===== config.mk =====
export PLATFORM = ihp-sg13g2
export DESIGN_NAME = exhaustive_stim_capture
export DESIGN_NICKNAME = d
export VERILOG_FILES = /design/src/rtl/stim_capture_pkg.sv /design/src/rtl/stim_misr.sv /design/src/rtl/exhaustive_stim_capture.sv
export SDC_FILE = /design/constraint.sdc
export NUM_CORES = 1
export LEC_CHECK = 0
export BUFFER_PORTS_ARGS = -buffer_cell sg13g2_buf_2
export CORE_MARGIN = 20
export CORE_UTILIZATION = 30
export CTS_CLUSTER_DIAMETER = 120
export DETAILED_ROUTE_END_ITERATION = 7
export HOLD_SLACK_MARGIN = 0.02
export PLACE_DENSITY = 0.48
export SLEW_MARGIN = 0
export SYNTH_ARGS = -nofsm -noshare
export SYNTH_HDL_FRONTEND = slang
export SYNTH_SLANG_ARGS = --single-unit

===== constraint.sdc =====
create_clock -name CK -period 2.4 [get_ports CK]
set_input_delay 0.72 -clock CK [delete_from_list [all_inputs] [get_ports CK]]
set_output_delay 0.72 -clock CK [all_outputs]
set_load 0.1 [all_outputs]

===== src/rtl/stim_capture_pkg.sv =====
// stim_capture_pkg: shared FSM states and MISR constants for the exhaustive stimulus/capture engine
package stim_capture_pkg;
  typedef enum logic [1:0] {IDLE, APPLY, EMIT, DONE} state_t;
  localparam int SIG_WIDTH = 16;
  localparam logic [SIG_WIDTH-1:0] MISR_POLY = 16'h1021;
endpackage


===== src/rtl/stim_misr.sv =====
// stim_misr: 16-bit multiple-input signature register compacting accepted records
module stim_misr
  import stim_capture_pkg::*;
(
  input  logic                 CK,
  input  logic                 reset,
  input  logic                 clear,
  input  logic                 en,
  input  logic [SIG_WIDTH-1:0] data,
  output logic [SIG_WIDTH-1:0] sig
);
  // shift with polynomial feedback and fold in the record on each enable
  always_ff @(posedge CK)
    if (!reset || clear) sig <= '0;
    else if (en) sig <= {sig[SIG_WIDTH-2:0], 1'b0} ^ (sig[SIG_WIDTH-1] ? MISR_POLY : '0) ^ data;
endmodule


===== src/rtl/exhaustive_stim_capture.sv =====
// exhaustive_stim_capture: sweeps all input patterns, samples the response after a settle time and emits records; STIM_MISR_EN adds a signature
module exhaustive_stim_capture
  import stim_capture_pkg::*;
#(
  parameter int N_WIDTH    = 5,
  parameter int OUT_WIDTH  = 1,
  parameter int SETTLE_CYC = 1
) (
  input  logic                 CK,
  input  logic                 reset,
  input  logic                 start,
  output logic [N_WIDTH-1:0]   dut_in,
  input  logic [OUT_WIDTH-1:0] dut_out,
  output logic                 rec_valid,
  input  logic                 rec_ready,
  output logic [N_WIDTH-1:0]   rec_pattern,
  output logic [OUT_WIDTH-1:0] rec_response,
  output logic                 busy,
  output logic                 done,
  output logic [SIG_WIDTH-1:0] signature
);
  localparam int CW = $clog2(SETTLE_CYC + 1);
  localparam logic [CW-1:0] SETTLE = CW'(SETTLE_CYC);
  state_t state, state_d;
  logic [CW-1:0] cnt, cnt_d;
  logic [N_WIDTH-1:0] dut_in_d, pat_d;
  logic [OUT_WIDTH-1:0] resp_d;
  logic valid_d, busy_d, done_d;
  // state and datapath registers; reset aborts any sweep on the same edge
  always_ff @(posedge CK)
    if (!reset) begin
      state        <= IDLE;
      cnt          <= '0;
      dut_in       <= '0;
      rec_pattern  <= '0;
      rec_response <= '0;
      rec_valid    <= 1'b0;
      busy         <= 1'b0;
      done         <= 1'b0;
    end else begin
      state        <= state_d;
      cnt          <= cnt_d;
      dut_in       <= dut_in_d;
      rec_pattern  <= pat_d;
      rec_response <= resp_d;
      rec_valid    <= valid_d;
      busy         <= busy_d;
      done         <= done_d;
    end
  // sweep sequencing: apply pattern, wait settle, hold record until accepted, advance
  always_comb begin
    state_d  = state;
    cnt_d    = cnt;
    dut_in_d = dut_in;
    pat_d    = rec_pattern;
    resp_d   = rec_response;
    valid_d  = rec_valid;
    busy_d   = busy;
    done_d   = done;
    case (state)
      IDLE, DONE: if (start) begin
        state_d  = APPLY;
        cnt_d    = SETTLE;
        dut_in_d = '0;
        busy_d   = 1'b1;
        done_d   = 1'b0;
      end
      APPLY: begin
        cnt_d = cnt - 1'b1;
        if (cnt == CW'(1)) begin
          state_d = EMIT;
          pat_d   = dut_in;
          resp_d  = dut_out;
          valid_d = 1'b1;
        end
      end
      EMIT: if (rec_ready) begin
        valid_d  = 1'b0;
        state_d  = &dut_in ? DONE : APPLY;
        done_d   = &dut_in;
        busy_d   = ~&dut_in;
        dut_in_d = &dut_in ? dut_in : dut_in + 1'b1;
        cnt_d    = &dut_in ? cnt : SETTLE;
      end
      default: state_d = IDLE;
    endcase
  end
`ifdef STIM_MISR_EN
  logic misr_en, misr_clr;
  logic [SIG_WIDTH-1:0] misr_data;
  assign misr_en   = state == EMIT && rec_ready;
  assign misr_clr  = start && (state == IDLE || state == DONE);
  assign misr_data = SIG_WIDTH'({rec_pattern, rec_response});
  stim_misr u_misr (
    .CK   (CK),
    .reset(reset),
    .clear(misr_clr),
    .en   (misr_en),
    .data (misr_data),
    .sig  (signature)
  );
`else
  assign signature = '0;
`endif
endmodule


# Word level (Yosys, flattened, before mapping)
# Cells that the tools add are included.
dict set report word_totals {
  regBits 17
  output_inout_bits 30
}
dict set report op_classes {
  addsub 2
  n_eq_ne 7
  n_mux 21
  reduce_logical 12
}
# op n
set ops {}
lappend ops {{5-bit 2-to-1 mux} 3}
lappend ops {{3-bit AND reduction} 4}
lappend ops {{5-bit one-hot mux with 2 select lines} 1}
lappend ops {{1-bit 2-to-1 mux} 8}
lappend ops {{2-bit 2-to-1 mux} 4}
lappend ops {{2-bit != test, second input constant} 4}
lappend ops {{1-bit one-hot mux with 2 select lines} 3}
lappend ops {{2-bit one-hot mux with 3 select lines} 1}
lappend ops {{5-bit by 1-bit adder with 5-bit output, second input constant} 1}
lappend ops {{5-bit AND reduction} 1}
lappend ops {{2-bit equality test, second input constant} 2}
lappend ops {{4-bit AND reduction} 1}
lappend ops {{2-bit nonzero test} 2}
lappend ops {{1-bit one-hot mux with 3 select lines} 1}
lappend ops {{2-bit by 1-bit equality test with 1-bit output, second input constant} 1}
lappend ops {{2-bit logical NOT} 1}
lappend ops {{2-bit AND reduction} 1}
lappend ops {{2-bit OR reduction} 1}
lappend ops {{1-bit logical NOT} 1}
lappend ops {{1-bit subtractor, second input constant} 1}

# Longest topological paths before layout
# Gate-level depths: netlist of the first run.
dict set report logic_depth {
  word_depth 4
  mapped_depth 6
  mapped_depth_nobuf 4
}

# Worst setup path before layout of the first run
# Ideal clock, no wire load.
dict set report synth_timing {
  kind {input to register}
  start {in start}
  end {reg dut_in[4]}
  path_slack_ps 1162
  path_stages 4
  t_arrival_ps 1099
  n_path_buf 0
  path_cell_list {mux2_1 -> a21oi_2 -> nand2b_1 -> a221oi_1}
}
dict set report synth_between {
  elab_chain_len 2
}
# element line
set synth_lines {}
lappend synth_lines {{start, declared} exhaustive_stim_capture.sv:11} ;# input logic start,
lappend synth_lines {{2-bit != test (no line)} --}
lappend synth_lines {{4-bit AND reduction (no line)} --}
lappend synth_lines {{end signal, assigned} exhaustive_stim_capture.sv:43} ;# dut_in <= dut_in_d;
lappend synth_lines {{end, declared} exhaustive_stim_capture.sv:12} ;# output logic [N_WIDTH-1:0] dut_in,
# No other way between the ends.
# A chain may end at the register's enable or synchronous reset.

# Final worst setup path of the first run
dict set report layout_timing {
  start {reg dut_in[1]}
  end {out dut_in[1]}
}
# No word-level cell between the ends.

==> results of run 1 <==
==> through the flow <==
step / instances / power (mW)
detailed placement: 148 / 0.5237
global placement: 148 / 0.5231
CTS: 156 / 0.6786
finish: 156 / 0.6722
floorplan: 145 / 0.5196
global route: 156 / 0.6991
==> logic make-up after synthesis <==
group           share of synthesized area
mux                               0.06049
xor+xnor                         0.008065
buf+inv                            0.1280
simple gates                       0.2046
flops                              0.4627
compound gates                     0.1280
other cells                      0.008065
==> layout make-up <==
cell class / instances / area (sq um) / share of cell area
timing repair buffer: 23 / 199.6 / 0.09434
sequential: 17 / 832.8 / 0.3937
inverter: 6 / 32.66 / 0.01544
clock buffer: 5 / 72.58 / 0.03431
multi-input combinational: 69 / 722.1 / 0.3413
tie: 33 / 239.5 / 0.1132
clock inverter: 3 / 16.33 / 0.007719
==> cell usage in the layout (no fill, tap or decap), drive strengths merged <==
cell    instances
a21o            1
a21oi          13
a221oi          2
a22oi           1
and2            6
and3            2
and4            2
buf            28
dfrbpq         17
inv             9
mux2            6
nand2           8
nand2b          6
nand3           4
nand3b          1
nand4           1
nor2            2
nor2b           3
nor3            2
o21ai           6
or2             2
tiehi          17
tielo          16
xnor2           1
==> flip-flops by register name (all words and copies together) (netlist names) <==
name,count
dut_in,5
rec_pattern,5
state,2
busy,1
cnt,1
done,1
rec_response,1
rec_valid,1
==> per-layer routing <==
layer,up-vias,GRT usage,part of all wire
Metal5,-,0,0
Metal2,340,0.08836,0.50
Metal4,0,0.002740,0.034
Metal3,14,0.06521,0.46
Metal1,429,-,-
==> path summary, 6_finish.rpt <==
path	startpoint	end	depth (start not counted)
worst max-delay path	dut_in[1]	dut_in[1]	1
worst min-delay path	busy	busy	2
worst max register to register	state[1]	rec_pattern[2]	5
worst min register to register	busy	busy	2
==> power groups by stage <==
stage                     Combinational [mW]  Sequential [mW]  Clock (mW)
after CTS                              0.120            0.400       0.159
final                                  0.121            0.400       0.151
after floorplan                       0.0995            0.420           0
after detailed placement               0.119            0.405           0
after global routing                   0.129            0.401       0.169
after global placement                 0.119            0.404           0
==> results.py, run 1 <==
metrics = {
    "clock_tree": {
        "post_cts_resize_count": 0,
        "hold_buffers": 0,
        "tritoncts.num_buffers": 5,
        "postCtsSetupBuffers": 0,
        "cts_buffer_depth": 2,
        "ctsHtreeMaxLevel": 2,
        "cts.sink_count": 17,
        "clock_latency_ps": 190,
        "tritoncts": "built",
        "clkSlewWorstSetupHoldPaths_ps": 40,
        "cts-root-buf": "buf_4",
    },
    "die": {
        "top_level_ports": 35,
        "floorplan.die.height_um": 117.5,
        "fp.dieArea_sq_mm": 0.01380,
        "core-area_sq_mm": 0.005550,
        "die_x_um": 117.5,
        "initial_utilization": 0.3243,
        "floorplan.tapcells": 0,
        "fp-row-count": 19,
    },
    "timing": {
        "layout_worst_path_cycle_share": 0.5976,
        "fin_worst_hold_slack_ps": 296.7,
        "slew_viol_final": 0,
        "final.setup.tns_ps": 0,
        "post_layout_minimum_cycle_time_ps": 1434,
        "max_slew_margin": 0.9126,
        "rsz_0062_raised_after_global_routing": "no",
        "timing.final.setup_violations": 0,
        "fmaxAchievable_mhz": 697.3,
        "postLayoutSetupSlackWorst_ps": 965.8,
        "worst_slew_pin_slew_ps": 219.3,
        "finalHoldViolCount": 0,
        "finalClockSkew_ps": 2.874,
        "pins_over_their_fanout_limit": 0,
    },
    "global_route": {
        "grt.overflow.total": 0,
        "grtUsageTotal": 0.03831,
        "antenna_found_initial": 0,
        "grt_max_degree": 9,
        "grt_pass1_vias": 868,
        "grt_pass1_wl_um": 5601,
    },
    "synth": {
        "syn-instance-count": 114,
        "netlist_area_sq_mm": 0.001800,
        "ys_warn_count": 1,
        "synthDominantAreaCellType": "dfrbpq_1",
        "synth.area.top_cells": "dfrbpq_1 (46%), buf_1 (6.9%), a21oi_1 (6.0%)",
        "avgSynthCellArea_sq_um": 15.79,
        "yosys.area.top_type_share": 0.4627,
        "number_of_unique_standard_cell_types_used_by_synthesis": 29,
        "synth.top_cells.by_count": "buf_1 (17), dfrbpq_1 (17), a21oi_1 (12)",
        "synth_seq_cells": 17,
        "dominantRegCellSynth": "dfrbpq_1",
        "synth_sequential_area_ratio": 0.4627,
    },
    "worst_setup_path": {
        "crit_family": "flip-flops",
        "timing.setup.critical_path_class": "reg -> out",
        "critical_path.startpoint_type": "register",
        "crit_fanout": 8,
        "path_buf_inv": 1,
        "crit_path_end_kind": "output pin",
        "crit_required_ps": 1680,
        "regToRegSetupSlack_ps": 1350,
        "crit_slowest_cell": "dfrbpq_1",
        "cp_cell_sequence": "buf_2",
        "slowest_delay_ps": 270,
        "worst_ep_arrival_time_ps": 710,
    },
    "cells_and_area": {
        "post_route_cells_drive_above_1_share": 0.1667,
        "nets": 160,
        "postLayoutCellArea_sq_mm": 0.002116,
        "area_delta_synth_final_pct": 17.54,
        "num-fill-cells": 363,
        "num_antenna_cells": 0,
        "layout.core_utilization": 0.3812,
    },
    "routing": {
        "detailedRoute.firstIterationViolations": 48,
        "wirelength_metal2_um": 1809,
        "drt_drc_violations_left": 0,
        "first_pass_iteration_count_of_the_detailed_router": 4,
        "ant_nets": 0,
        "wl_metal3_um": 1659,
        "wl_metal4_um": 121,
        "routedWlPerCell_um": 23.01,
        "viasPerCell": 5.019,
        "routed_wire_length_um": 3589,
        "via_count": 783,
    },
    "placed_design": {
        "placed_area_sq_mm": 0.002027,
        "gp_routability_congestion": 0.5512,
        "detailedPlace.worstSlack_ps": 969.3,
        "io_buffer_count": 18,
        "detailedPlacementHpwl_um": 2841,
    },
    "power": {
        "power.share.sequential": 0.595,
        "cellLeakagePower_nw": 220.0,
        "clock_power_share": 0.225,
        "comb_power_share": 0.180,
        "net-switching-power_mw": 0.1724,
        "power_density_mw_per_mm2": 317.7,
        "cellInternalPower_mw": 0.4995,
        "vdd.ir_drop.worst_mv": 2.155,
        "p_sw_frac": 0.2565,
    },
    "flow_run": {
        "number_of_maximum_capacitance_constraint_violations": 0,
    },
    "outcome": {
        "status": "finished clean",
    },
    "min_path": {
        "holdCritPathClass": "reg -> reg",
    },
}
Note: power is estimated with default switching activity, not from simulation.
==> run 2: changes to the inputs <==
ABC_AREA = 1   (was default)
PLACE_DENSITY = 0.49   (was 0.48)
clock period = 1.4 ns   (was 2.4 ns; I/O delays follow)
==> run 2 against run 1 <==
  * Routed wire length shrank 11%
  * Via count shrank 8.2%
  * Global-route usage shrank 0.21 points
  * Synthesized cell count grew 5.3%
  * Area after synthesis shrank 6.7%
  * Combinational power grew to 4.4 times the previous value
  * Hold slack gained 6.0 ps
  * Register-to-register slack lost 930 ps
  * Clock-buffer cell count is the same
  * Non-clock buffer count shrank 3
  * Highest routed layer unchanged
==> results.py, run 2 <==
metrics = {
    "outcome": {
        "status": "finished clean",
    },
    "clock_tree": {
        "post_cts_resize_count": 0,
        "cts.sink_count": 17,
        "clock_latency_ps": 190,
        "cts-root-buf": "buf_4",
        "ctsHtreeMaxLevel": 2,
        "hold_buffers": 0,
        "clkSlewWorstSetupHoldPaths_ps": 40,
        "tritoncts": "built",
        "postCtsSetupBuffers": 0,
        "tritoncts.num_buffers": 5,
        "cts_buffer_depth": 2,
    },
    "timing": {
        "timing.final.setup_violations": 0,
        "final.setup.tns_ps": 0,
        "finalHoldViolCount": 0,
        "rsz_0062_raised_after_global_routing": "no",
        "max_slew_margin": 0.9138,
        "post_layout_minimum_cycle_time_ps": 1101,
        "slew_viol_final": 0,
        "fmaxAchievable_mhz": 908.6,
        "worst_slew_pin_slew_ps": 216.2,
        "pins_over_their_fanout_limit": 0,
        "finalClockSkew_ps": 3.748,
        "layout_worst_path_cycle_share": 0.7861,
    },
    "synth": {
        "synthDominantAreaCellType": "dfrbpq_1",
        "number_of_unique_standard_cell_types_used_by_synthesis": 21,
        "dominantRegCellSynth": "dfrbpq_1",
        "ys_warn_count": 1,
        "netlist_area_sq_mm": 0.001680,
        "synth_sequential_area_ratio": 0.4957,
        "synth.top_cells.by_count": "dfrbpq_1 (17), a21oi_1 (16), buf_1 (16), inv_1 (16), nand2_1 (14)",
        "syn-instance-count": 120,
        "avgSynthCellArea_sq_um": 14.00,
        "synth_most_common_cell": "dfrbpq_1",
        "yosys.area.top_type_share": 0.4957,
        "synth.area.top_cells": "dfrbpq_1 (50%), a21oi_1 (8.6%), buf_1 (6.9%)",
        "synth_seq_cells": 17,
    },
    "worst_setup_path": {
        "crit_family": "buffers and inverters",
        "path_buf_inv": 1,
        "worstRegToRegCells": 7,
        "crit_path_end_kind": "output pin",
        "regToRegStartpoint": "state[0]",
        "regToRegSetupSlack_ps": 420,
        "cp_cell_sequence": "buf_2",
        "crit_fanout": 6,
        "crit_slowest_cell": "buf_2",
        "timing.setup.critical_path_class": "reg -> out",
        "worst_ep_arrival_time_ps": 680,
        "slowest_delay_ps": 250,
        "crit_required_ps": 980,
        "critical_path.startpoint_type": "register",
        "regToRegEndpoint": "rec_valid",
    },
    "routing": {
        "routedWlPerCell_um": 19.92,
        "drt_drc_violations_left": 0,
        "via_count": 719,
        "detailedRoute.firstIterationViolations": 27,
        "ant_nets": 0,
        "first_pass_iteration_count_of_the_detailed_router": 4,
        "routed_wire_length_um": 3207,
        "viasPerCell": 4.466,
    },
    "power": {
        "power.share.sequential": 0.503,
        "comb_power_share": 0.336,
        "net-switching-power_mw": 0.5812,
        "cellLeakagePower_nw": 209.5,
        "clock_power_share": 0.161,
        "power_density_mw_per_mm2": 781.8,
        "cellInternalPower_mw": 1.011,
        "p_sw_frac": 0.3649,
        "p_total_mw": 1.593,
        "vdd.ir_drop.worst_mv": 3.764,
    },
    "die": {
        "initial_utilization": 0.3144,
        "floorplan.tapcells": 0,
        "core-area_sq_mm": 0.005343,
        "floorplan.die.height_um": 114.8,
        "top_level_ports": 35,
        "fp-row-count": 19,
        "fp.dieArea_sq_mm": 0.01319,
        "die_x_um": 114.8,
    },
    "flow_run": {
        "number_of_maximum_capacitance_constraint_violations": 0,
    },
    "placed_design": {
        "io_buffer_count": 18,
        "gp_routability_congestion": 0.5239,
        "detailedPlacementHpwl_um": 2612,
    },
    "min_path": {
        "min_delay_path_depth": 2,
        "holdCritPathClass": "reg -> reg",
        "hold_start": "done",
        "timing.hold.worst_endpoint": "done",
    },
    "cells_and_area": {
        "final_common_cell": "inv_1",
        "nets": 165,
        "final_cell_mix": "inv_1 (19), buf_2 (18), dfrbpq_1 (17), tiehi (17)",
        "post_route_cells_drive_above_1_share": 0.2422,
        "reg.largest.list": "dut_in (5), rec_pattern (5), state (2)",
        "num_antenna_cells": 0,
        "layout.core_utilization": 0.3813,
        "area_delta_synth_final_pct": 21.27,
    },
    "global_route": {
        "grt_pass1_vias": 786,
        "grt_max_degree": 9,
        "grt_pass1_wl_um": 4917,
        "grt.overflow.total": 0,
        "grtUsageTotal": 0.03619,
        "antenna_found_initial": 0,
    },
}
-- run 2: layer usage --
metal,vias up,track usage,wire [um]
Metal1,417,-,-
Metal2,298,0.08691,1719
Metal3,4,0.06088,1468
Metal4,0,0,19
Metal5,-,0,0
-- run 2: how the worst max path moves through the flow --
stage                          from   endpoint  slack (ps)  depth (start not counted)
after detailed placement      start  dut_in[3]         370                          6
final                     dut_in[1]  dut_in[1]         300                          1
after global placement        start  dut_in[3]         370                          6
after floorplan           dut_in[1]  dut_in[1]         230                          6
after global routing      dut_in[1]  dut_in[1]         260                          1
after CTS                 dut_in[1]  dut_in[1]         280                          1
-- run 2: tightest hold or removal path, delay by kind of cell (launching register included) --
kind                   cells  cell delay (ps)
buffers and inverters      1               30
DFF                        1              180
AOI/OAI and AO/OA          1               60
-- run 2: cells by family after synthesis --
kind of cell    Yosys count  synth area share
compound gates           22            0.1188
simple gates             41            0.2214
buf+inv                  37            0.1469
xor+xnor                  1          0.008639
flops                    17            0.4957
other cells               2          0.008639
-- run 2: final cells by class --
type | count | area [sq um]
Tie cell | 33 | 239.5
Fill cell | 364 | 3306
Clock buffer | 5 | 72.58
Multi-Input combinational cell | 64 | 586.1
Sequential cell | 17 | 832.8
Clock inverter | 3 | 16.33
Timing Repair Buffer | 20 | 177.8
Inverter | 19 | 112.5
-- run 2: power by group through the flow --
stage / Clock, mW / Combinational, mW / Sequential, mW
after floorplan: 0 / 0.273 / 0.988
after global placement: 0 / 0.534 / 0.809
final: 0.256 / 0.535 / 0.802
after global routing: 0.285 / 0.578 / 0.810
after detailed placement: 0 / 0.537 / 0.812
after CTS: 0.268 / 0.537 / 0.804
-- run 2: metrics by stage --
stage | instance area [sq um] | setup slack [ps] | hold slack (ps) | cells
final | 2038 | 299.4 | 302.7 | 161
after global routing | 2038 | 255.2 | 329.6 | 161
after CTS | 2038 | 280.4 | 313.7 | 161
after detailed placement | 1949 | 366.7 | 297.9 | 153
after global placement | 1949 | 374.0 | 288.1 | 153
after floorplan | 1905 | 233.3 | 298.3 | 151
==> run 3: changes to the inputs <==
ABC_AREA = 0   (was 1)
PLACE_DENSITY = 0.48   (was 0.49)
clock period = 1.09 ns   (was 1.4 ns; I/O delays follow)
==> run 3 against run 2 <==
  * Final cell count fell by 1.2%
  * Setup slack got worse by 220 ps
  * Clock power grew 29%
  * Sequential share of layout area is 1.7 points lower
  * Utilization up 0.64 points
  * Design area rose by 5.6%
  * Total power decreased by 7.0%
  * Non-clock buffer count up 6
  * Critical path type unchanged
  * Largest cell class unchanged
==> results.py, run 3 (synthesis results as in run 1) <==
metrics = {
    "die": {
        "floorplan.tapcells": 0,
        "top_level_ports": 35,
        "fp-row-count": 19,
        "floorplan.die.height_um": 117.5,
        "initial_utilization": 0.3243,
        "die_x_um": 117.5,
        "core-area_sq_mm": 0.005550,
        "fp.dieArea_sq_mm": 0.01380,
    },
    "placed_design": {
        "io_buffer_count": 18,
        "detailedPlacementHpwl_um": 2813,
        "placed_area_sq_mm": 0.002048,
        "gp_routability_congestion": 0.5133,
    },
    "cells_and_area": {
        "nets": 163,
        "regArea_sq_um": 841.9,
        "num-fill-cells": 381,
        "multi_input_comb_area_sq_um": 722.1,
        "post_route_cells_drive_above_1_share": 0.1950,
        "final_cell_mix": "tiehi (17), buf_2 (17), tielo (16), a21oi_1 (12), dfrbpq_1 (12)",
        "reg.largest.list": "dut_in (5), rec_pattern (5), state (2)",
        "postLayoutCellArea_sq_mm": 0.002152,
        "num_antenna_cells": 0,
        "area_delta_synth_final_pct": 19.56,
    },
    "min_path": {
        "holdCritPathClass": "reg -> reg",
        "min_delay_path_depth": 2,
    },
    "routing": {
        "routedWlPerCell_um": 22.74,
        "drt_drc_violations_left": 0,
        "viasPerCell": 5.082,
        "via_count": 808,
        "ant_nets": 0,
        "routed_wire_length_um": 3615,
        "first_pass_iteration_count_of_the_detailed_router": 4,
        "detailedRoute.firstIterationViolations": 50,
    },
    "clock_tree": {
        "ctsHtreeMaxLevel": 2,
        "clock_latency_ps": 190,
        "clkSlewWorstSetupHoldPaths_ps": 40,
        "cts-root-buf": "buf_4",
        "hold_buffers": 0,
        "cts_buffer_depth": 2,
        "tritoncts": "built",
        "cts.sink_count": 17,
        "tritoncts.num_buffers": 5,
    },
    "worst_setup_path": {
        "cp_cell_sequence": "buf_4",
        "cp_num_cells": 1,
        "critical_path.startpoint_type": "register",
        "crit_required_ps": 760,
        "path_buf_inv": 1,
        "worstRegToRegCells": 5,
        "crit_fanout": 7,
        "crit_path_end_kind": "output pin",
        "worst_ep_arrival_time_ps": 690,
        "slowest_delay_ps": 280,
        "crit_slowest_cell": "dfrbpq_1",
        "timing.setup.critical_path_class": "reg -> out",
        "crit_family": "flip-flops",
    },
    "timing": {
        "pins_over_their_fanout_limit": 0,
        "finalHoldViolCount": 0,
        "worst_slew_pin_slew_ps": 218.0,
        "post_layout_minimum_cycle_time_ps": 1015,
        "rsz_0062_raised_after_global_routing": "no",
        "finalClockSkew_ps": 2.695,
        "timing.final.setup_violations": 0,
        "final.setup.tns_ps": 0,
        "fmaxAchievable_mhz": 985.6,
        "max_slew_margin": 0.9131,
        "layout_worst_path_cycle_share": 0.9308,
        "slew_viol_final": 0,
    },
    "global_route": {
        "antenna_found_initial": 0,
        "grtUsageTotal": 0.03868,
        "grt_pass1_wl_um": 5608,
        "grt_max_degree": 9,
        "grt_pass1_vias": 870,
        "grt.overflow.total": 0,
    },
    "power": {
        "vdd.ir_drop.worst_mv": 3.042,
        "cellLeakagePower_nw": 215.0,
        "power_density_mw_per_mm2": 688.7,
        "p_total_mw": 1.482,
    },
    "outcome": {
        "status": "finished clean",
    },
    "flow_run": {
        "number_of_maximum_capacitance_constraint_violations": 0,
    },
}
run 3: cell count changes in the layout (fill, tap and decap cells not counted), sizes merged, moves of 2 or more:
cell and change:
nand3 -2, a21oi -3, and4 +2, nand2 -15
nand2b +4, and3 +2, nor2 -3, a221oi +2
mux2 +6, buf +6, inv -13, or2 +2
and2 +6
run 3: area by class of cell:
| cell class | instances | share of cell area |
|---|---|---|
| flip-flops and latches | 17 | 0.3912 |
| multi-input cells | 69 | 0.3356 |
| tie cells | 33 | 0.1113 |
| repair buffers | 26 | 0.1054 |
| clock buffers | 5 | 0.03373 |
| inverters | 6 | 0.01518 |
| clock inverters | 3 | 0.007589 |
run 3: timing repair:
item,CTS,global route
endpoints found under the setup margin,0,4
setup buffers,0,1
gates resized for setup,0,2
run 3: metal layers:
layer	routed length (um)	global-route usage
Metal5	0	0
Metal4	13	0
Metal3	1784	0.06959
Metal2	1818	0.08699
run 3: metrics by stage:
| step | utilization | setup WS (ps) | hold slack, ps | cells |
|---|---|---|---|---|
| after detailed placement | 0.3691 | 56.82 | 285.3 | 150 |
| after floorplan | - | 68.41 | 354.2 | 145 |
| final | 0.3877 | 75.41 | 293.9 | 159 |
| after global placement | 0.3691 | 87.47 | 291.5 | 150 |
| after global routing | 0.3877 | 31.07 | 318.6 | 159 |
| after CTS | 0.3851 | 30.06 | 297.5 | 158 |
run 3: worst paths after layout:
check / endpoint / slack [ps] / startpoint
hold / removal: busy / 290 / busy
setup / recovery: dut_in[4] / 80 / dut_in[4]
setup reg to reg: dut_in[1] / 130 / state[1]
hold reg to reg: busy / 290 / busy
run 3: report_power, final:
group | switching (mW) | internal [mW]
Sequential | 0.0136 | 0.872
Clock | 0.153 | 0.177
Combinational | 0.211 | 0.0558
Total | 0.377 | 1.10
